This run uses the IHP SG13G2 PDK with a modified .lib file. The gates' delay, capacitance and power values were changed, so the results differ from those of the original IHP SG13G2. The other PDK files (.lef, .gds, wire RC) are unchanged.

### src/rtl/mux16_rr_scheduler.sv
// ---------------------------------------------------------------------------
// mux16_rr_scheduler
//
// Round-robin scheduler sharing one 16:1 single-bit mux among sixteen
// requesters. It drives the mux select and a one-hot grant. While a grant is
// active it registers the returning mux output as a sample stream.
//
// Each grant is followed by one GAP cycle and then one IDLE cycle. This
// guarantees two grant-free cycles between back-to-back owners.
//
// Ports
//   clk           in   1   rising-edge clock
//   rst           in   1   asynchronous, active-high reset
//   en            in   1   arbitration enable, sampled only in IDLE
//   req           in  16   request per channel (bit i -> mux input i)
//   release_grant in   1   current owner ends its grant ("release" is a
//                          reserved word, hence the longer name)
//   mux_in        in   1   combinational 16:1 mux output for current sel
//   sel           out  4   registered mux select (binary channel index)
//   grant         out 16   registered one-hot grant, zero outside GRANT
//   busy          out  1   high while in GRANT
//   data_q        out  1   registered mux_in sample
//   data_valid    out  1   high the cycle after each GRANT cycle
// ---------------------------------------------------------------------------
module mux16_rr_scheduler #(
    parameter int unsigned HOLD_MAX = 8  // max consecutive grant cycles, 1..255
) (
    input  logic        clk,
    input  logic        rst,
    input  logic        en,
    input  logic [15:0] req,
    input  logic        release_grant,
    input  logic        mux_in,
    output logic [3:0]  sel,
    output logic [15:0] grant,
    output logic        busy,
    output logic        data_q,
    output logic        data_valid
);

    typedef enum logic [1:0] {
        ST_IDLE  = 2'd0,
        ST_GRANT = 2'd1,
        ST_GAP   = 2'd2
    } state_t;

    state_t      state_r;
    state_t      state_nxt_s;
    logic [3:0]  ptr_r;
    logic [3:0]  sel_r;
    logic [15:0] grant_r;
    logic        busy_r;
    logic [7:0]  hold_cnt_r;
    logic        data_q_r;
    logic        data_valid_r;

    logic [4:0]  win_s;        // {found, index}
    logic        start_s;
    logic        timeout_s;
    logic        exit_s;

    // Scan ptr, ptr+1, ... (mod 16) and return {found, first requesting index}.
    // The 4-bit candidate wraps naturally, so 15 is followed by 0.
    function automatic logic [4:0] find_winner(input logic [15:0] r,
                                               input logic [3:0]  p);
        logic       found;
        logic [3:0] idx;
        logic [3:0] cand;
        found = 1'b0;
        idx   = p;
        for (int k = 0; k < 16; k++) begin
            cand = p + 4'(k);
            if (!found && r[cand]) begin
                found = 1'b1;
                idx   = cand;
            end else begin
                found = found;
            end
        end
        return {found, idx};
    endfunction

    // Arbitration result and grant-termination conditions.
    always_comb begin
        win_s     = find_winner(req, ptr_r);
        start_s   = en && win_s[4];
        timeout_s = (hold_cnt_r == 8'(HOLD_MAX - 1));
        // A single exit covers release, dropped request and timeout together.
        exit_s    = release_grant || !req[sel_r] || timeout_s;
    end

    // Next-state logic for IDLE -> GRANT -> GAP -> IDLE.
    always_comb begin
        state_nxt_s = state_r;
        case (state_r)
            ST_IDLE: begin
                if (start_s) begin
                    state_nxt_s = ST_GRANT;
                end else begin
                    state_nxt_s = ST_IDLE;
                end
            end
            ST_GRANT: begin
                if (exit_s) begin
                    state_nxt_s = ST_GAP;
                end else begin
                    state_nxt_s = ST_GRANT;
                end
            end
            ST_GAP:  state_nxt_s = ST_IDLE;
            default: state_nxt_s = ST_IDLE;
        endcase
    end

    // State, pointer, grant, hold counter and sampled-data registers.
    always_ff @(posedge clk or posedge rst) begin
        if (rst) begin
            state_r      <= ST_IDLE;
            ptr_r        <= 4'd0;
            sel_r        <= 4'd0;
            grant_r      <= 16'd0;
            busy_r       <= 1'b0;
            hold_cnt_r   <= 8'd0;
            data_q_r     <= 1'b0;
            data_valid_r <= 1'b0;
        end else begin
            state_r      <= state_nxt_s;
            data_valid_r <= (state_r == ST_GRANT);
            case (state_r)
                ST_IDLE: begin
                    if (start_s) begin
                        sel_r      <= win_s[3:0];
                        grant_r    <= 16'd1 << win_s[3:0];
                        busy_r     <= 1'b1;
                        hold_cnt_r <= 8'd0;
                    end
                end
                ST_GRANT: begin
                    hold_cnt_r <= hold_cnt_r + 8'd1;
                    data_q_r   <= mux_in;
                    if (exit_s) begin
                        grant_r <= 16'd0;
                        busy_r  <= 1'b0;
                        ptr_r   <= sel_r + 4'd1;
                    end
                end
                ST_GAP: begin
                    grant_r <= 16'd0;
                    busy_r  <= 1'b0;
                end
                default: begin
                    // Unreachable encoding: drop any grant and recover via IDLE.
                    grant_r <= 16'd0;
                    busy_r  <= 1'b0;
                end
            endcase
        end
    end

    assign sel        = sel_r;
    assign grant      = grant_r;
    assign busy       = busy_r;
    assign data_q     = data_q_r;
    assign data_valid = data_valid_r;

endmodule
### config.mk
export PLATFORM = ihp-sg13g2
export DESIGN_NAME = mux16_rr_scheduler
export DESIGN_NICKNAME = d
export VERILOG_FILES = /design/src/rtl/mux16_rr_scheduler.sv
export SDC_FILE = /design/constraint.sdc
export NUM_CORES = 1
export LEC_CHECK = 0
export ABC_AREA = 1
export BUFFER_PORTS_ARGS = -buffer_cell sg13g2_buf_2
export CAP_MARGIN = 25
export CORE_UTILIZATION = 27
export CTS_BUF_LIST = sg13g2_buf_2
export DETAILED_ROUTE_END_ITERATION = 16
export HOLD_SLACK_MARGIN = 0.08
export LIB_FILES = /design/modified/sg13g2_stdcell_typ_1p20V_25C.lib
export PLACE_DENSITY = 0.52
export SYNTH_ARGS = -nofsm -noshare
export SYNTH_HDL_FRONTEND = slang
export SYNTH_SLANG_ARGS = --single-unit
### constraint.sdc
create_clock -name clk -period 4.4 [get_ports clk]
set_clock_uncertainty 0.2 [all_clocks]
set_input_delay 0 -clock clk [delete_from_list [all_inputs] [get_ports clk]]
set_output_delay 0 -clock clk [all_outputs]
set_load 0.005 [all_outputs]
### ihp-sg13g2_excerpts/config.mk
# From ihp-sg13g2/config.mk (excerpt)
# The design's config.mk overrides what is set with ?=.
export DONT_USE_CELLS += \
sg13g2_lgcp_1 \
sg13g2_sighold \
sg13g2_slgcp_1 \
sg13g2_dfrbp_2
export CORE_MARGIN ?= 17.5
export PLACE_DENSITY ?= 0.65
export MIN_ROUTING_LAYER    ?= Metal2
export MAX_ROUTING_LAYER    ?= Metal5
### ihp-sg13g2_excerpts/tech.lef
# From ihp-sg13g2/lef/sg13g2_tech.lef (excerpt)
LAYER Metal1
  TYPE ROUTING ;
  DIRECTION HORIZONTAL ;
  PITCH 0.42 ;
  WIDTH 0.16 ;
END Metal1
LAYER Metal2
  TYPE ROUTING ;
  DIRECTION VERTICAL ;
  PITCH 0.48 ;
  WIDTH 0.20 ;
END Metal2
LAYER Metal3
  TYPE ROUTING ;
  DIRECTION HORIZONTAL ;
  PITCH 0.42 ;
  WIDTH 0.20 ;
END Metal3
LAYER Metal4
  TYPE ROUTING ;
  DIRECTION VERTICAL ;
  PITCH 0.48 ;
  WIDTH 0.20 ;
END Metal4
LAYER Metal5
  TYPE ROUTING ;
  DIRECTION HORIZONTAL ;
  PITCH 0.42 ;
  WIDTH 0.20 ;
END Metal5
# From ihp-sg13g2/lef/sg13g2_stdcell.lef (excerpt)
SITE CoreSite
  CLASS CORE ;
  SIZE 0.48 BY 3.78 ;
END CoreSite
### ihp-sg13g2_excerpts/setRC.tcl
# From ihp-sg13g2/setRC.tcl (excerpt)
# Resistance in kohm and capacitance in pF, per um of wire. Final timing uses extracted values instead.
set_layer_rc -layer Metal2 -resistance 2.53519E-03 -capacitance 1.69121E-04
set_layer_rc -layer Metal3 -resistance 1.54329E-03 -capacitance 1.82832E-04
set_layer_rc -layer Metal4 -resistance 6.31424E-04 -capacitance 1.66454E-04
set_layer_rc -layer Metal5 -resistance 6.84051E-04 -capacitance 8.57431E-05
set_wire_rc -signal -resistance 2.07259E-03 -capacitance 1.73072E-04
set_wire_rc -clock -resistance 2.48603E-03 -capacitance 1.44812E-04
### ihp-sg13g2_excerpts/modified/cells.lib
/* Modified .lib (not the original IHP SG13G2 values) */
/* Excerpt of the modified library that the flow read. It holds, for a selection of cell families,
   the type with the most instances after synthesis (run 1). Some cells of the worst setup path
   after layout (run 1) are included. Delay tables are given for some arcs of that path, cut to the
   rows and columns near its slews and loads. The other tables are samples, cut to their first index
   points. Other cells, attributes and tables are omitted. */
/* /design/modified/sg13g2_stdcell_typ_1p20V_25C.lib (modified) */
library (sg13g2_stdcell_typ_1p20V_25C) {
  delay_model : table_lookup;
  capacitive_load_unit (1,pf);
  leakage_power_unit : "1pW";
  time_unit : "1ns";
  voltage_unit : "1V";
  nom_voltage : 1.2;
  power_lut_template (POWER_7x7ds1) {
    variable_1 : input_transition_time;
    variable_2 : total_output_net_capacitance;
  }
  lu_table_template (TIMING_DELAY_7x7ds1) {
    variable_1 : input_net_transition;
    variable_2 : total_output_net_capacitance;
  }
  power_lut_template (passive_POWER_7x1ds1) {
    variable_1 : input_transition_time;
  }
  cell (sg13g2_a21oi_1) {
    area : 9.072;
    cell_leakage_power : 98.4502;
    pin (Y) {
      direction : "output";
      function : "!((A1*A2)+B1)";
      max_capacitance : 0.3;
    }
    pin (A1) {
      direction : "input";
      capacitance : 0.00349615;
      rise_capacitance : 0.00346367;
      fall_capacitance : 0.00352863;
    }
    pin (A2) {
      direction : "input";
      capacitance : 0.00353741;
      rise_capacitance : 0.00359115;
      fall_capacitance : 0.00348367;
    }
    pin (B1) {
      direction : "input";
      capacitance : 0.00333882;
      rise_capacitance : 0.00342061;
      fall_capacitance : 0.00325704;
    }
  }
  cell (sg13g2_a21oi_2) {
    area : 14.5152;
    pin (Y) {
      direction : "output";
      function : "!((A1*A2)+B1)";
      max_capacitance : 0.6;
      timing () {
        related_pin : "A1";
        timing_sense : negative_unate;
        timing_type : combinational;
        cell_rise (TIMING_DELAY_7x7ds1) {
          index_1 ("0.0186, 0.0966, 0.174");
          index_2 ("0.001, 0.0468, 0.078");
          values ( \
            "0.039701, 0.166024, 0.250172", \
            "0.062587, 0.19613, 0.280707", \
            "0.0746228, 0.22136, 0.307" \
          );
        }
      }
    }
    pin (A1) {
      direction : "input";
      capacitance : 0.00674313;
      rise_capacitance : 0.00667941;
      fall_capacitance : 0.00680683;
    }
    pin (A2) {
      direction : "input";
      capacitance : 0.00705312;
      rise_capacitance : 0.00715878;
      fall_capacitance : 0.00694747;
    }
    pin (B1) {
      direction : "input";
      capacitance : 0.00654253;
      rise_capacitance : 0.00670671;
      fall_capacitance : 0.00637833;
    }
  }
  cell (sg13g2_and2_1) {
    area : 9.072;
    cell_leakage_power : 85.3182;
    pin (X) {
      direction : "output";
      function : "(A*B)";
      max_capacitance : 0.3;
      timing () {
        related_pin : "A";
        timing_sense : positive_unate;
        timing_type : combinational;
        cell_rise (TIMING_DELAY_7x7ds1) {
          index_1 ("0.0186, 0.0966");
          index_2 ("0.001, 0.0234");
          values ( \
            "0.0424304, 0.0864525", \
            "0.0630318, 0.107677" \
          );
        }
      }
    }
    pin (A) {
      direction : "input";
      capacitance : 0.00302565;
      rise_capacitance : 0.0030278;
      fall_capacitance : 0.00302348;
    }
    pin (B) {
      direction : "input";
      capacitance : 0.00301798;
      rise_capacitance : 0.0030815;
      fall_capacitance : 0.00295446;
    }
  }
  cell (sg13g2_buf_1) {
    area : 7.2576;
    pin (X) {
      direction : "output";
      function : "A";
      max_capacitance : 0.3;
      timing () {
        related_pin : "A";
        timing_sense : positive_unate;
        timing_type : combinational;
        cell_rise (TIMING_DELAY_7x7ds1) {
          index_1 ("0.0966, 0.174");
          index_2 ("0.039, 0.0648");
          values ( \
            "0.16973, 0.232927", \
            "0.188622, 0.251926" \
          );
        }
      }
    }
    pin (A) {
      direction : "input";
      capacitance : 0.00219549;
      rise_capacitance : 0.00222395;
      fall_capacitance : 0.00216703;
    }
  }
  cell (sg13g2_buf_8) {
    area : 23.5872;
    cell_leakage_power : 533.371;
    pin (X) {
      direction : "output";
      function : "A";
      max_capacitance : 2.4;
    }
    pin (A) {
      direction : "input";
      capacitance : 0.00830881;
      rise_capacitance : 0.00844758;
      fall_capacitance : 0.00817004;
    }
  }
  cell (sg13g2_dfrbpq_1) {
    area : 48.9888;
    cell_leakage_power : 439.044;
    pin (Q) {
      direction : "output";
      function : "IQ";
      max_capacitance : 0.3;
      timing () {
        related_pin : "CLK";
        timing_sense : non_unate;
        timing_type : rising_edge;
        cell_rise (TIMING_DELAY_7x7ds1) {
          index_1 ("0.0186, 0.0966");
          index_2 ("0.0234, 0.039, 0.0648, 0.108");
          values ( \
            "0.141796, 0.169518, 0.215515, 0.292022", \
            "0.166209, 0.194006, 0.239773, 0.316331" \
          );
        }
      }
    }
    pin (CLK) {
      direction : "input";
      capacitance : 0.00315744;
      rise_capacitance : 0.00338506;
      fall_capacitance : 0.00289187;
      internal_power () {
        rise_power (passive_POWER_7x1ds1) {
          index_1 ("0.0186, 0.0966, 0.174");
          values ( \
            "0.00673855, 0.0065029, 0.00651901" \
          );
        }
      }
    }
    pin (D) {
      direction : "input";
      capacitance : 0.00161837;
      rise_capacitance : 0.00160686;
      fall_capacitance : 0.00162988;
    }
    pin (RESET_B) {
      direction : "input";
      capacitance : 0.00579879;
      rise_capacitance : 0.00581011;
      fall_capacitance : 0.00578935;
    }
    ff (IQ,IQN) {
      clear : "RESET_B'";
      clocked_on : "CLK";
      next_state : "D";
    }
  }
  cell (sg13g2_inv_1) {
    area : 5.4432;
    cell_leakage_power : 37.1719;
    pin (Y) {
      direction : "output";
      function : "!(A)";
      max_capacitance : 0.3;
    }
    pin (A) {
      direction : "input";
      capacitance : 0.00301082;
      rise_capacitance : 0.00306516;
      fall_capacitance : 0.0029565;
    }
  }
  cell (sg13g2_inv_4) {
    area : 10.8864;
    pin (Y) {
      direction : "output";
      function : "!(A)";
      max_capacitance : 1.2;
      timing () {
        related_pin : "A";
        timing_sense : negative_unate;
        timing_type : combinational;
        cell_rise (TIMING_DELAY_7x7ds1) {
          index_1 ("0.0186, 0.0966");
          index_2 ("0.001, 0.0936, 0.156");
          values ( \
            "0.0130338, 0.0658395, 0.0996965", \
            "0.0242315, 0.0989227, 0.13409" \
          );
        }
      }
    }
    pin (A) {
      direction : "input";
      capacitance : 0.0117822;
      rise_capacitance : 0.0119934;
      fall_capacitance : 0.0115708;
    }
  }
  cell (sg13g2_mux2_1) {
    area : 18.144;
    cell_leakage_power : 238.949;
    pin (X) {
      direction : "output";
      function : "(!S*A0)+(S*A1)";
      max_capacitance : 0.3;
      timing () {
        related_pin : "A0";
        timing_sense : positive_unate;
        timing_type : combinational;
        cell_rise (TIMING_DELAY_7x7ds1) {
          index_1 ("0.0186, 0.0966, 0.174");
          index_2 ("0.001, 0.0234, 0.039");
          values ( \
            "0.0653205, 0.123709, 0.160411", \
            "0.0946831, 0.153347, 0.190128", \
            "0.114664, 0.174066, 0.210966" \
          );
        }
      }
    }
    pin (A0) {
      direction : "input";
      capacitance : 0.00325324;
      rise_capacitance : 0.00330292;
      fall_capacitance : 0.00320355;
    }
    pin (A1) {
      direction : "input";
      capacitance : 0.00337499;
      rise_capacitance : 0.00342447;
      fall_capacitance : 0.00332551;
    }
    pin (S) {
      direction : "input";
      capacitance : 0.00590886;
      rise_capacitance : 0.00596301;
      fall_capacitance : 0.00585472;
    }
  }
  cell (sg13g2_nand2_1) {
    area : 7.2576;
    cell_leakage_power : 45.4975;
    pin (Y) {
      direction : "output";
      function : "!(A*B)";
      max_capacitance : 0.3;
    }
    pin (A) {
      direction : "input";
      capacitance : 0.00288593;
      rise_capacitance : 0.00292764;
      fall_capacitance : 0.00284422;
    }
    pin (B) {
      direction : "input";
      capacitance : 0.00297812;
      rise_capacitance : 0.00309603;
      fall_capacitance : 0.0028602;
    }
  }
  cell (sg13g2_nand2b_1) {
    area : 9.072;
    pin (Y) {
      direction : "output";
      function : "!(!A_N*B)";
      max_capacitance : 0.3;
      timing () {
        related_pin : "A_N";
        timing_sense : positive_unate;
        timing_type : combinational;
        cell_fall (TIMING_DELAY_7x7ds1) {
          index_1 ("0.0186, 0.0966");
          index_2 ("0.001, 0.0234");
          values ( \
            "0.0601443, 0.152339", \
            "0.0910638, 0.183828" \
          );
        }
      }
    }
    pin (A_N) {
      direction : "input";
      capacitance : 0.00224218;
      rise_capacitance : 0.0022721;
      fall_capacitance : 0.00221226;
    }
    pin (B) {
      direction : "input";
      capacitance : 0.00302537;
      rise_capacitance : 0.00314371;
      fall_capacitance : 0.00290704;
    }
  }
  cell (sg13g2_nor2_1) {
    area : 7.2576;
    cell_leakage_power : 82.9235;
    pin (Y) {
      direction : "output";
      function : "!(A+B)";
      max_capacitance : 0.3;
      internal_power () {
        related_pin : "B";
        rise_power (POWER_7x7ds1) {
          index_1 ("0.0186, 0.0966");
          index_2 ("0.001, 0.0234, 0.039");
          values ( \
            "0.00145998, 0.00173305, 0.00173469", \
            "0.00140546, 0.0015675, 0.00159072" \
          );
        }
      }
    }
    pin (A) {
      direction : "input";
      capacitance : 0.0031319;
      rise_capacitance : 0.00310255;
      fall_capacitance : 0.00316126;
    }
    pin (B) {
      direction : "input";
      capacitance : 0.00300663;
      rise_capacitance : 0.00308255;
      fall_capacitance : 0.0029307;
    }
  }
  cell (sg13g2_nor2_2) {
    area : 10.8864;
    pin (Y) {
      direction : "output";
      function : "!(A+B)";
      max_capacitance : 0.3;
      timing () {
        related_pin : "B";
        timing_sense : negative_unate;
        timing_type : combinational;
        cell_fall (TIMING_DELAY_7x7ds1) {
          index_1 ("0.0186, 0.0966");
          index_2 ("0.001, 0.0234, 0.039, 0.0648");
          values ( \
            "0.0154105, 0.0371361, 0.0507428, 0.073131", \
            "0.030134, 0.0678988, 0.0853632, 0.110716" \
          );
        }
      }
    }
    pin (A) {
      direction : "input";
      capacitance : 0.00597742;
      rise_capacitance : 0.00593033;
      fall_capacitance : 0.00602451;
    }
    pin (B) {
      direction : "input";
      capacitance : 0.00577245;
      rise_capacitance : 0.00592365;
      fall_capacitance : 0.00562124;
    }
  }
  cell (sg13g2_o21ai_1) {
    area : 9.072;
    cell_leakage_power : 74.7176;
    pin (Y) {
      direction : "output";
      function : "!((A1+A2)*B1)";
      max_capacitance : 0.3;
      timing () {
        related_pin : "A1";
        timing_sense : negative_unate;
        timing_type : combinational;
        cell_rise (TIMING_DELAY_7x7ds1) {
          index_1 ("0.0186, 0.0966");
          index_2 ("0.001, 0.0234");
          values ( \
            "0.0501311, 0.16772", \
            "0.0715112, 0.192024" \
          );
        }
      }
      internal_power () {
        related_pin : "B1";
        rise_power (POWER_7x7ds1) {
          index_1 ("0.0186, 0.0966");
          index_2 ("0.001, 0.0234, 0.039");
          values ( \
            "0.00153626, 0.00200214, 0.00199522", \
            "0.00139714, 0.00178803, 0.00182338" \
          );
        }
      }
    }
    pin (A1) {
      direction : "input";
      capacitance : 0.00340527;
      rise_capacitance : 0.00349882;
      fall_capacitance : 0.00331171;
    }
    pin (A2) {
      direction : "input";
      capacitance : 0.00337401;
      rise_capacitance : 0.00356282;
      fall_capacitance : 0.0031852;
    }
    pin (B1) {
      direction : "input";
      capacitance : 0.00324173;
      rise_capacitance : 0.00333262;
      fall_capacitance : 0.00315084;
    }
  }
  cell (sg13g2_or2_1) {
    area : 9.072;
    cell_leakage_power : 82.7244;
    pin (X) {
      direction : "output";
      function : "(A+B)";
      max_capacitance : 0.3;
      timing () {
        related_pin : "B";
        timing_sense : positive_unate;
        timing_type : combinational;
        cell_fall (TIMING_DELAY_7x7ds1) {
          index_1 ("0.0186, 0.0966");
          index_2 ("0.001, 0.0234, 0.039");
          values ( \
            "0.047309, 0.0829373, 0.102658", \
            "0.0648874, 0.100992, 0.120891" \
          );
        }
      }
    }
    pin (A) {
      direction : "input";
      capacitance : 0.00234531;
      rise_capacitance : 0.00233634;
      fall_capacitance : 0.00235428;
    }
    pin (B) {
      direction : "input";
      capacitance : 0.00218226;
      rise_capacitance : 0.00223151;
      fall_capacitance : 0.00213301;
    }
  }
  cell (sg13g2_xnor2_1) {
    area : 14.5152;
    cell_leakage_power : 165.552;
    pin (Y) {
      direction : "output";
      function : "!(A^B)";
      max_capacitance : 0.3;
      timing () {
        related_pin : "A";
        timing_sense : non_unate;
        timing_type : combinational;
        cell_rise (TIMING_DELAY_7x7ds1) {
          index_1 ("0.0186, 0.0966, 0.174");
          index_2 ("0.001, 0.0234, 0.039");
          values ( \
            "0.0549401, 0.188279, 0.27911", \
            "0.0827572, 0.220769, 0.311968", \
            "0.100038, 0.248831, 0.340817" \
          );
        }
      }
    }
    pin (A) {
      direction : "input";
      capacitance : 0.00798294;
      rise_capacitance : 0.00803007;
      fall_capacitance : 0.00793581;
    }
    pin (B) {
      direction : "input";
      capacitance : 0.0072254;
      rise_capacitance : 0.00725565;
      fall_capacitance : 0.00719515;
    }
  }
}
Results with the modified .lib:
======== The excerpt's cells in the synthesized netlist (run 1) ========
cells by type
  cell type         number  total area (um^2)
  nor2_1            124     899.9
  o21ai_1           63      571.5
  nand2_1           60      435.5
  inv_1             49      266.7
  dfrbpq_1          37      1,812.6
  nor2_2            18      196.0
  a21oi_1           17      154.2
  and2_1            12      108.9
  or2_1             10      90.7
  xnor2_1           8       116.1
  buf_8             5       117.9
  inv_4             2       21.8
  nand2b_1          2       18.1
  mux2_1            1       18.1
  a21oi_2           1       14.5
  buf_1             1       7.3
  other types (20)  154     1,658.3
  total             564     6,508.2

======== Slew, load and delay along the final worst setup path (run 1) ========
Loads are pin plus wire capacitance. Wire resistance can move a delay away from a plain table lookup.
launch
  path type ............................... register to register
  launch clock arrival .................... 0.2126 ns
arcs
  cell type       arc       edges         input wire delay (ns)  input transition (ns)  fanout  output load (pF)  arc delay (ns)
  dfrbpq_1        CLK to Q  rise to rise  0.0000                 0.0575                 7       0.0435            0.1892
  buf_1           A to X    rise to rise  0.0009                 0.1159                 8       0.0419            0.1811
  inv_4           A to Y    rise to fall  0.0005                 0.1546                 6       0.0306            0.0556
  buf_1           A to X    fall to fall  0.0002                 0.0401                 8       0.0384            0.1324
  nor2_1          B to Y    fall to rise  0.0005                 0.1089                 2       0.0092            0.0891
  nor3_1          C to Y    rise to fall  0.0001                 0.0803                 2       0.0086            0.0509
  nor3_1          B to Y    fall to rise  0.0000                 0.0462                 1       0.0047            0.0882
  nor2_1          B to Y    rise to fall  0.0000                 0.0764                 2       0.0123            0.0568
  nor2b_1         A to Y    fall to rise  0.0002                 0.0435                 2       0.0084            0.0686
  nor2_1          A to Y    rise to fall  0.0001                 0.0688                 3       0.0148            0.0636
  nor2_2          A to Y    fall to rise  0.0002                 0.0492                 4       0.0178            0.0785
  nand2b_2        B to Y    rise to fall  0.0002                 0.0699                 4       0.0191            0.0831
  [5 not listed]  -         -             -                      -                      -       -                 -
  nand2b_2        B to Y    rise to fall  0.0001                 0.0535                 3       0.0108            0.0581
  or2_1           B to X    fall to fall  0.0001                 0.0467                 3       0.0133            0.0732
  nor2_2          B to Y    fall to rise  0.0001                 0.0315                 4       0.0210            0.0758
  nand2_2         A to Y    rise to fall  0.0002                 0.0820                 2       0.0059            0.0550
  or2_1           B to X    fall to fall  0.0000                 0.0390                 3       0.0152            0.0744
  nand2b_1        A_N to Y  fall to fall  0.0002                 0.0348                 1       0.0078            0.0944
  a21oi_2         A1 to Y   fall to rise  0.0001                 0.0623                 2       0.0116            0.0826
  nor2_2          B to Y    rise to fall  0.0001                 0.0687                 5       0.0338            0.0673
  inv_4           A to Y    fall to rise  0.0006                 0.0519                 5       0.0262            0.0346
  nor2_2          B to Y    rise to fall  0.0001                 0.0300                 4       0.0170            0.0346
  nor3_1          A to Y    fall to rise  0.0001                 0.0608                 1       0.0020            0.0780
  dlygate4sd3_1   A to X    rise to rise  0.0000                 0.0552                 1       0.0025            0.3250
end of the path
  arrival time ............................ 2.7472 ns
  data required time ...................... 4.3365 ns
  path slack .............................. 1.5893 ns

Results with the modified .lib:
==> results of run 1 <==
metrics by stage:
step,instance area [µm²],std cells,worst slack [ns],hold WS [ns],utilization (%)
4_1_cts,7400,660,1.60,0.0859,31.7
3_3_place_gp,6680,610,1.63,-0.0479,28.6
2_1_floorplan,6510,564,2.27,-0.104,-
3_5_place_dp,6680,610,1.61,-0.0432,28.6
6_report,7400,660,1.59,0.0899,31.7
5_1_grt,7400,660,1.25,0.110,31.7
worst paths after layout:
kind,start,end,slack (ns),cells past startpoint
max reg2reg,ptr_r[0],hold_cnt_r[1],1.59,28
min reg2reg,sel[2],sel[2],0.09,2
max in group asynchronous,rst,grant[12],3.39,5
min,sel[2],sel[2],0.09,2
min in group asynchronous,rst,grant[10],0.13,3
max,ptr_r[0],hold_cnt_r[1],1.59,28
Yosys cell counts (9+ instances only):
cell        n  area share, %
inv_2       9            1.0
a21oi_1    17            2.4
o21ai_1    63            8.8
nor2b_1    36            5.0
dfrbpq_1   37             28
nor2_2     18            3.0
nand2_1    60            6.7
or2_1      10            1.4
inv_1      49            4.1
and2_1     12            1.7
nor3_1     55            7.7
nor2_1    124             14
registers in the layout, indices dropped and copies added, names as in the netlist:
signal and cells:
grant 16, data_q 1, ptr_r 4, busy 1, data_valid 1, state_r 2, sel 4, hold_cnt_r 8
routing by layer:
| layer | track usage, % | vias up |
|---|---|---|
| Metal1 | - | 2027 |
| Metal2 | 14.8 | 1772 |
| Metal3 | 8.81 | 69 |
| Metal4 | 0 | 0 |
| Metal5 | 0 | - |
critical path, delay by kind of cell, from the launching register on:
family                 cells  cell delay [ns]
AND/OR/NAND/NOR           22             1.51
buffers and inverters      5             0.72
flip-flops                 1             0.19
AO/OA/AOI/OAI              1             0.08
area by class of cell:
type,instances,area [µm²],share of cell area (%)
Multi-Input combinational cell,448,3960,53.6
Sequential cell,37,1810,24.5
Timing Repair Buffer,103,1170,15.8
Inverter,60,354,4.78
Clock buffer,9,81.6,1.10
Clock inverter,3,16.3,0.221
cell families after synthesis:
logic type                count (synthesis)
and+or+nand+nor                         353
AOI/OAI and AO/OA                        85
buffers and inverters                    79
xor gates and xnor gates                  9
muxes                                     1
DFF                                      37
==> impl_metrics.env, run 1 <==
export IMPL_end_kind="register"
export IMPL_cts_tree="done"
export IMPL_synth_cell_type_count=36
export IMPL_hold_path_class="register to register"
export IMPL_cts_sinks=37
export IMPL_gp_congestion=0.469
export IMPL_critPathRequiredTime_ns=4.34
export IMPL_worstPathMaxFanout=8
export IMPL_antennaDiodeCount=0
export IMPL_finalSetupTns_ns=0
export IMPL_slew_headroom_pct=87.2
export IMPL_cp_arrival_ns=2.75
export IMPL_syn_nets=585
export IMPL_wl_metal4_um=393
export IMPL_highest_layer="Metal4"
export IMPL_drv_cap=0
export IMPL_slew_viol_final=0
export IMPL_drive_gt1_share_pct=14.7
export IMPL_worstMarginPinSlew_ns=0.321
export IMPL_vias=3868
export IMPL_die_area_um2=36200
export IMPL_cts_setup_buffers=0
export IMPL_drc=0
export IMPL_ys_warn_count=1
export IMPL_core_area_um2=23400
export IMPL_synthFlopType="dfrbpq_1"
export IMPL_ctsHoldBuffers=38
export IMPL_h_tree_depth=3
export IMPL_rsz0062_at_grt="false"
export IMPL_critPathKind="register to register"
export IMPL_drtIter0Drc=251
export IMPL_drt_pass1_iter_count=4
export IMPL_drv_fanout=0
export IMPL_wl_metal3_um=6500
export IMPL_die_w_um=190
export IMPL_synth_compound_area_share_pct=12.2
export IMPL_finalCriticalPeriod_ns=2.81
export IMPL_final_nets=680
export IMPL_wl_per_cell_um=22.7
export IMPL_synth_area_mux_share_pct=0.279
export IMPL_antenna_found_initial=0
export IMPL_clk_latency_ns=0.21
export IMPL_cts_buffers=9
export IMPL_cts_buffer_depth=2
export IMPL_grt_pass1_wl_um=24500
export IMPL_start_kind="register"
export IMPL_ios=44
export IMPL_grt_use_total_pct=5.74
export IMPL_grt_pass1_vias=3958
export IMPL_grt_ovfl_total=0
export IMPL_rows=40
export IMPL_cts_resized=0
export IMPL_wirelength_um=15000
export IMPL_start_util_pct=27.8
export IMPL_seq_area_frac_synth_pct=27.9
export IMPL_synth_avg_cell_area_um2=11.5
export IMPL_die_h_um=190
export IMPL_clk_pin_slew_ns=0.06
export IMPL_slowest_delay_ns=0.32
export IMPL_grt_max_degree=9
export IMPL_wl_metal2_um=8100
export IMPL_hold_violations=0
export IMPL_cts_root_buf="buf_2"
export IMPL_cp_slowest_cell="dlygate4sd3_1"
export IMPL_ant_nets=0
export IMPL_crit_path_frequent_cell="nor2_2"
export IMPL_setup_viol=0
export IMPL_final_min_period_over_clock_period_pct=63.9
export IMPL_ys_seq_elements=37
export IMPL_syn2layout_area_growth_pct=13.7
export IMPL_layout_common_cells="nor2_1 (124), o21ai_1 (63), nand2_1 (60)"
export IMPL_synthesis_area_um2=6510
export IMPL_yosys_area_share_xor_xnor_pct=2.01
export IMPL_fmax_mhz=356
export IMPL_dpl_hpwl_um=12200
export IMPL_status="finished clean"
export IMPL_viasPerCell=5.86
export IMPL_synth_comb_area_leader="simple AND/OR/NAND/NOR gates"
export IMPL_port_buffers=43
export IMPL_final_common_cell="nor2_1"
export IMPL_synthCells=564
export IMPL_synthSimpleGateAreaFrac_pct=46.4
export IMPL_n_fill_cell=1648
export IMPL_tap_cell_count=0
Power of run 1 is left out: the tool's default activity adds up to more than one toggle a clock period on the data nets, which glitch-free logic cannot reach.
==> run 2: changes to the inputs <==
--- a/config.mk
+++ b/config.mk
@@ -5,7 +5,7 @@
 export SDC_FILE = /design/constraint.sdc
 export NUM_CORES = 1
 export LEC_CHECK = 0
-export ABC_AREA = 1
+export ABC_AREA = 0
 export BUFFER_PORTS_ARGS = -buffer_cell sg13g2_buf_2
 export CAP_MARGIN = 25
 export CORE_UTILIZATION = 27
==> constraint.sdc (replaced) <==
create_clock -name clk -period 2.9 [get_ports clk]
set_clock_uncertainty 0.2 [all_clocks]
set_input_delay 0 -clock clk [delete_from_list [all_inputs] [get_ports clk]]
set_output_delay 0 -clock clk [all_outputs]
set_load 0.005 [all_outputs]
Results with the modified .lib:
==> run 2 against run 1 <==
Against the previous run: global-route usage grew 0.69 points; highest routed layer unchanged; hold slack lost 0.016 ns; final area grew 22%.
==> impl_metrics.env, run 2 <==
export IMPL_status="finished clean"
export IMPL_ys_warn_count=1
export IMPL_critPathRequiredTime_ns=2.85
export IMPL_use_metal3_pct=11.0
export IMPL_vias=4580
export IMPL_ys_top_cells_by_count="nand2_1 (41), nor2_1 (40), mux2_1 (38)"
export IMPL_die_w_um=207
export IMPL_synth_cell_type_count=34
export IMPL_regToRegStartpoint="ptr_r[2]"
export IMPL_grt_use_total_pct=6.43
export IMPL_synth_avg_cell_area_um2=14.8
export IMPL_wirelength_um=20500
export IMPL_rows=45
export IMPL_gp_congestion=0.527
export IMPL_slowest_delay_ns=0.33
export IMPL_port_buffers=43
export IMPL_drive_gt1_share_pct=10.2
export IMPL_grt_pass1_vias=4810
export IMPL_clk_pin_slew_ns=0.06
export IMPL_cts_buffer_depth=2
export IMPL_cts_root_buf="buf_2"
export IMPL_drv_cap=0
export IMPL_critPathKind="register to register"
export IMPL_seq_area_frac_synth_pct=22.6
export IMPL_use_metal2_pct=15.0
export IMPL_drtIter0Drc=287
export IMPL_core_area_um2=29200
export IMPL_antenna_found_initial=0
export IMPL_drv_fanout=0
export IMPL_finalSetupTns_ns=0
export IMPL_worstMarginPinSlew_ns=0.424
export IMPL_hold_path_startpoint="sel[0]"
export IMPL_cts_sinks=37
export IMPL_clk_latency_ns=0.22
export IMPL_synth_top_area_share_pct=22.6
export IMPL_syn_nets=565
export IMPL_synthesis_area_um2=8030
export IMPL_end_kind="register"
export IMPL_use_metal4_pct=0.0725
export IMPL_worstSetupStartpoint="ptr_r[2]"
export IMPL_largest_register_ff_count=16
export IMPL_viasPerCell=7.07
export IMPL_slew_headroom_pct=83.1
export IMPL_final_util_pct=31.0
export IMPL_hold_violations=0
export IMPL_dpl_hpwl_um=16300
export IMPL_final_min_period_over_clock_period_pct=94.2
export IMPL_h_tree_depth=3
export IMPL_synthCells=544
export IMPL_drt_pass1_iter_count=4
export IMPL_ys_top_cells_by_area="dfrbpq_1 (23%), mux4_1 (16%), mux2_1 (8.6%)"
export IMPL_grt_pass1_wl_um=32100
export IMPL_cp_slowest_cell="dlygate4sd3_1"
export IMPL_synthFlopType="dfrbpq_1"
export IMPL_rsz0062_at_grt="false"
export IMPL_finalCriticalPeriod_ns=2.73
export IMPL_syn2layout_area_growth_pct=12.8
export IMPL_die_area_um2=43000
export IMPL_antennaDiodeCount=0
export IMPL_drc=0
export IMPL_layout_common_cells="buf_1 (61), buf_2 (58), nand2_1 (41)"
export IMPL_cp_arrival_ns=2.68
export IMPL_start_util_pct=27.5
export IMPL_path_cells="buf_1, buf_2, mux2_1, mux4_1, mux2_1, a21o_1, nor4_2, nand4_1, buf_1, and3_1, buf_2, a21o_1, dlygate4sd3_1"
export IMPL_slew_viol_final=0
export IMPL_die_h_um=207
export IMPL_fmax_mhz=366
export IMPL_synth_most_common_cell="nand2_1"
export IMPL_ios=44
export IMPL_grt_max_degree=9
export IMPL_grt_busiest_layer="Metal2"
export IMPL_ys_seq_elements=37
export IMPL_setup_viol=0
export IMPL_cts_buffers=9
export IMPL_hold_path_class="register to register"
export IMPL_final_common_cell="buf_1"
export IMPL_n_fill_cell=1968
export IMPL_worstPathMaxFanout=8
export IMPL_ant_nets=0
export IMPL_grt_ovfl_total=0
export IMPL_tap_cell_count=0
export IMPL_wl_per_cell_um=31.7
export IMPL_cts_tree="done"
export IMPL_start_kind="register"
export IMPL_final_nets=668
export IMPL_yosys_area_top_type="dfrbpq_1"
[run 2: area by class of cell]
class / count / area [µm²] / share of cell area [%]
clock buffers: 9 / 81.6 / 0.902
flip-flops and latches: 37 / 1810 / 20.0
multi-input cells: 429 / 5540 / 61.2
inverters: 24 / 131 / 1.44
repair buffers: 146 / 1470 / 16.3
clock inverters: 3 / 16.3 / 0.180
[run 2: through the flow]
step,cell area (µm²),instances,setup slack [ns],hold slack [ns]
2_1_floorplan,8030,544,0.653,-0.104
3_3_place_gp,8320,593,0.289,-0.0493
3_5_place_dp,8320,593,0.262,-0.0480
4_1_cts,8980,640,0.107,0.0821
5_1_grt,9050,648,0.0165,0.105
6_report,9050,648,0.167,0.0735
[run 2: logic make-up (layout without fill, tap and decap cells)]
logic type,count (synthesis),count (layout),share of synthesized area [%]
xor gates and xnor gates,22,22,3.98
AOI/OAI and AO/OA,121,121,16.5
muxes,71,71,24.3
DFF,37,37,22.6
and+or+nand+nor,215,215,24.3
buffers and inverters,78,182,8.39
[run 2: layer usage]
layer   wire (µm)  vias up
Metal3       9940      121
Metal4        638        0
Metal2       9970     2208
Metal1          -     2251
Metal5          0        -
[run 2: timing repair]
item | CTS | global route
endpoints found under the hold margin | 54 | 0
setup buffers | 0 | 8
endpoints found under the setup margin | 0 | 6
hold buffers | 35 | 0
gates resized for setup | 0 | 1
[run 2: final timing paths]
check / slack, ns / end / cells past startpoint
setup / recovery: 0.17 / state_r[0] / 13
hold / removal: 0.07 / ptr_r[0] / 1
setup reg to reg: 0.17 / state_r[0] / 13
hold reg to reg: 0.07 / ptr_r[0] / 1
max in group asynchronous: 1.65 / grant[14] / 6
min in group asynchronous: 0.14 / hold_cnt_r[2] / 3
[run 2: critical path, delay by kind of cell, from the launching register on]
family / cells / cell delay [ns]
compound gates: 2 / 0.24
buf+inv: 5 / 0.94
flops: 1 / 0.20
mux: 3 / 0.57
simple gates: 3 / 0.52
Power of run 2 is left out for the same reason.
==> run 3: changes to the inputs <==
==> constraint.sdc (replaced) <==
create_clock -name clk -period 2.9 [get_ports clk]
set_clock_uncertainty 0.2 [all_clocks]
set_input_delay 0.87 -clock clk [delete_from_list [all_inputs] [get_ports clk]]
set_output_delay 0.87 -clock clk [all_outputs]
set_load 0.005 [all_outputs]
Results with the modified .lib:
==> run 3 against run 2 <==
Against the previous run: maximum frequency shrank 1.4%; flip-flop and latch count is the same; non-clock buffer count grew 20; first-iteration DRC count grew 12%; cell count grew 3.1%; register-to-register slack gained 0.10 ns; core utilization grew 0.55 points; largest cell class unchanged; highest routed layer is now Metal5.
==> impl_metrics.env, run 3 (same netlist as run 2, synthesis figures left out) <==
export IMPL_grt_ovfl_total=0
export IMPL_die_w_um=207
export IMPL_cts_buffers=9
export IMPL_start_util_pct=27.5
export IMPL_grt_pass1_vias=4801
export IMPL_largest_register_ff_count=16
export IMPL_drt_pass1_iter_count=5
export IMPL_regToRegStartpoint="ptr_r[1]"
export IMPL_drv_fanout=0
export IMPL_grt_max_degree=9
export IMPL_setup_viol=0
export IMPL_hold_violations=0
export IMPL_antenna_found_initial=0
export IMPL_die_h_um=207
export IMPL_worstPathMaxFanout=7
export IMPL_cp_arrival_ns=2.71
export IMPL_wl_per_cell_um=30.7
export IMPL_tap_cell_count=0
export IMPL_ios=44
export IMPL_clk_latency_ns=0.21
export IMPL_h_tree_depth=3
export IMPL_ff2ff_path_depth=12
export IMPL_final_min_period_over_clock_period_pct=95.6
export IMPL_slew_headroom_pct=86.1
export IMPL_layout_common_cells="buf_1 (79), buf_2 (60), nand2_1 (41)"
export IMPL_rsz0062_at_grt="false"
export IMPL_rrSetupSlack_ns=0.27
export IMPL_start_kind="primary input"
export IMPL_gp_congestion=0.550
export IMPL_core_area_um2=29200
export IMPL_crit_end="hold_cnt_r[6]"
export IMPL_dpl_hpwl_um=16500
export IMPL_finalCriticalPeriod_ns=2.77
export IMPL_worstMarginPinSlew_ns=0.350
export IMPL_viasPerCell=7.00
export IMPL_die_area_um2=43000
export IMPL_drive_gt1_share_pct=10.8
export IMPL_drtIter0Drc=321
export IMPL_critPathRequiredTime_ns=2.83
export IMPL_syn2layout_area_growth_pct=14.8
export IMPL_grt_pass1_wl_um=32100
export IMPL_ant_nets=0
export IMPL_final_cell_area_um2=9210
export IMPL_final_nets=688
export IMPL_cts_sinks=37
export IMPL_port_buffers=43
export IMPL_wirelength_um=20500
export IMPL_drv_cap=0
export IMPL_cts_tree="done"
export IMPL_vias=4673
export IMPL_fmax_mhz=361
export IMPL_final_common_cell="buf_1"
export IMPL_worstSetupStartpoint="req[3]"
export IMPL_rows=45
export IMPL_cts_root_buf="buf_2"
export IMPL_antennaDiodeCount=0
export IMPL_critPathKind="primary input to register"
export IMPL_n_fill_cell=1993
export IMPL_slew_viol_final=0
export IMPL_grt_use_total_pct=6.43
export IMPL_cts_resized=0
export IMPL_reg2reg_to="hold_cnt_r[6]"
export IMPL_place_area_um2=8590
export IMPL_drc=0
export IMPL_clk_pin_slew_ns=0.06
export IMPL_end_kind="register"
export IMPL_status="finished clean"
export IMPL_cts_buffer_depth=2
export IMPL_hold_path_class="register to register"
-- run 3: cell types whose count changed in the layout (fill, tap and decap cells not counted), sizes merged --
cell / delta
buf: +24
dlygate4sd3: -4
-- run 3: how the worst min path moves through the flow --
stage | startpoint | endpoint | depth (start not counted)
finish | hold_cnt_r[0] | hold_cnt_r[0] | 3
global route | sel[2] | sel[2] | 1
CTS | hold_cnt_r[0] | hold_cnt_r[0] | 3
detailed placement | grant[7] | grant[7] | 2
global placement | grant[13] | grant[13] | 2
floorplan | grant[12] | grant[12] | 2
-- run 3: final cells by class --
| class | count | area [µm²] | share of cell area, % |
|---|---|---|---|
| clock inverter | 3 | 16.3 | 0.177 |
| inverter | 24 | 131 | 1.42 |
| sequential | 37 | 1810 | 19.7 |
| clock buffer | 9 | 81.6 | 0.886 |
| multi-input combinational | 429 | 5540 | 60.1 |
| timing repair buffer | 166 | 1630 | 17.7 |
-- run 3: what timing repair did --
item,4_1_cts,5_1_grt
setup buffers,0,3
endpoints found under the setup margin,0,1
hold endpoints to repair,28,0
hold buffers,31,0
-- run 3: per-layer routing --
metal   part of all wire, %  wire length [µm]  track usage [%]
Metal2                   49             10000             15.5
Metal3                   46              9530             10.6
Metal4                  4.7               956            0.176
Metal5                 0.11                23                0
-- run 3: stage by stage --
stage	util [%]	cells	TNS (ns)	setup WS (ns)	hold slack, ns
2_1_floorplan	-	544	0	0.0568	-0.0171
3_3_place_gp	29.4	622	-0.0531	-0.0148	-0.0126
3_5_place_dp	29.4	622	0	0.00862	-0.0121
4_1_cts	31.4	665	0	0.107	0.0819
5_1_grt	31.5	668	0	0.0421	0.104
6_report	31.5	668	0	0.129	0.0793
-- run 3: worst max-delay path, cell delays in order --
cell and delay (ns):
buf_2 0.09, buf_1 0.12, mux2_1 0.12, mux4_1 0.21
mux2_1 0.13, a21o_1 0.12, nor4_2 0.17, nand4_1 0.20
buf_1 0.12, a21oi_2 0.13, o21ai_1 0.06, nand2_1 0.04
dlygate4sd3_1 0.32
Power of run 3 is left out for the same reason.
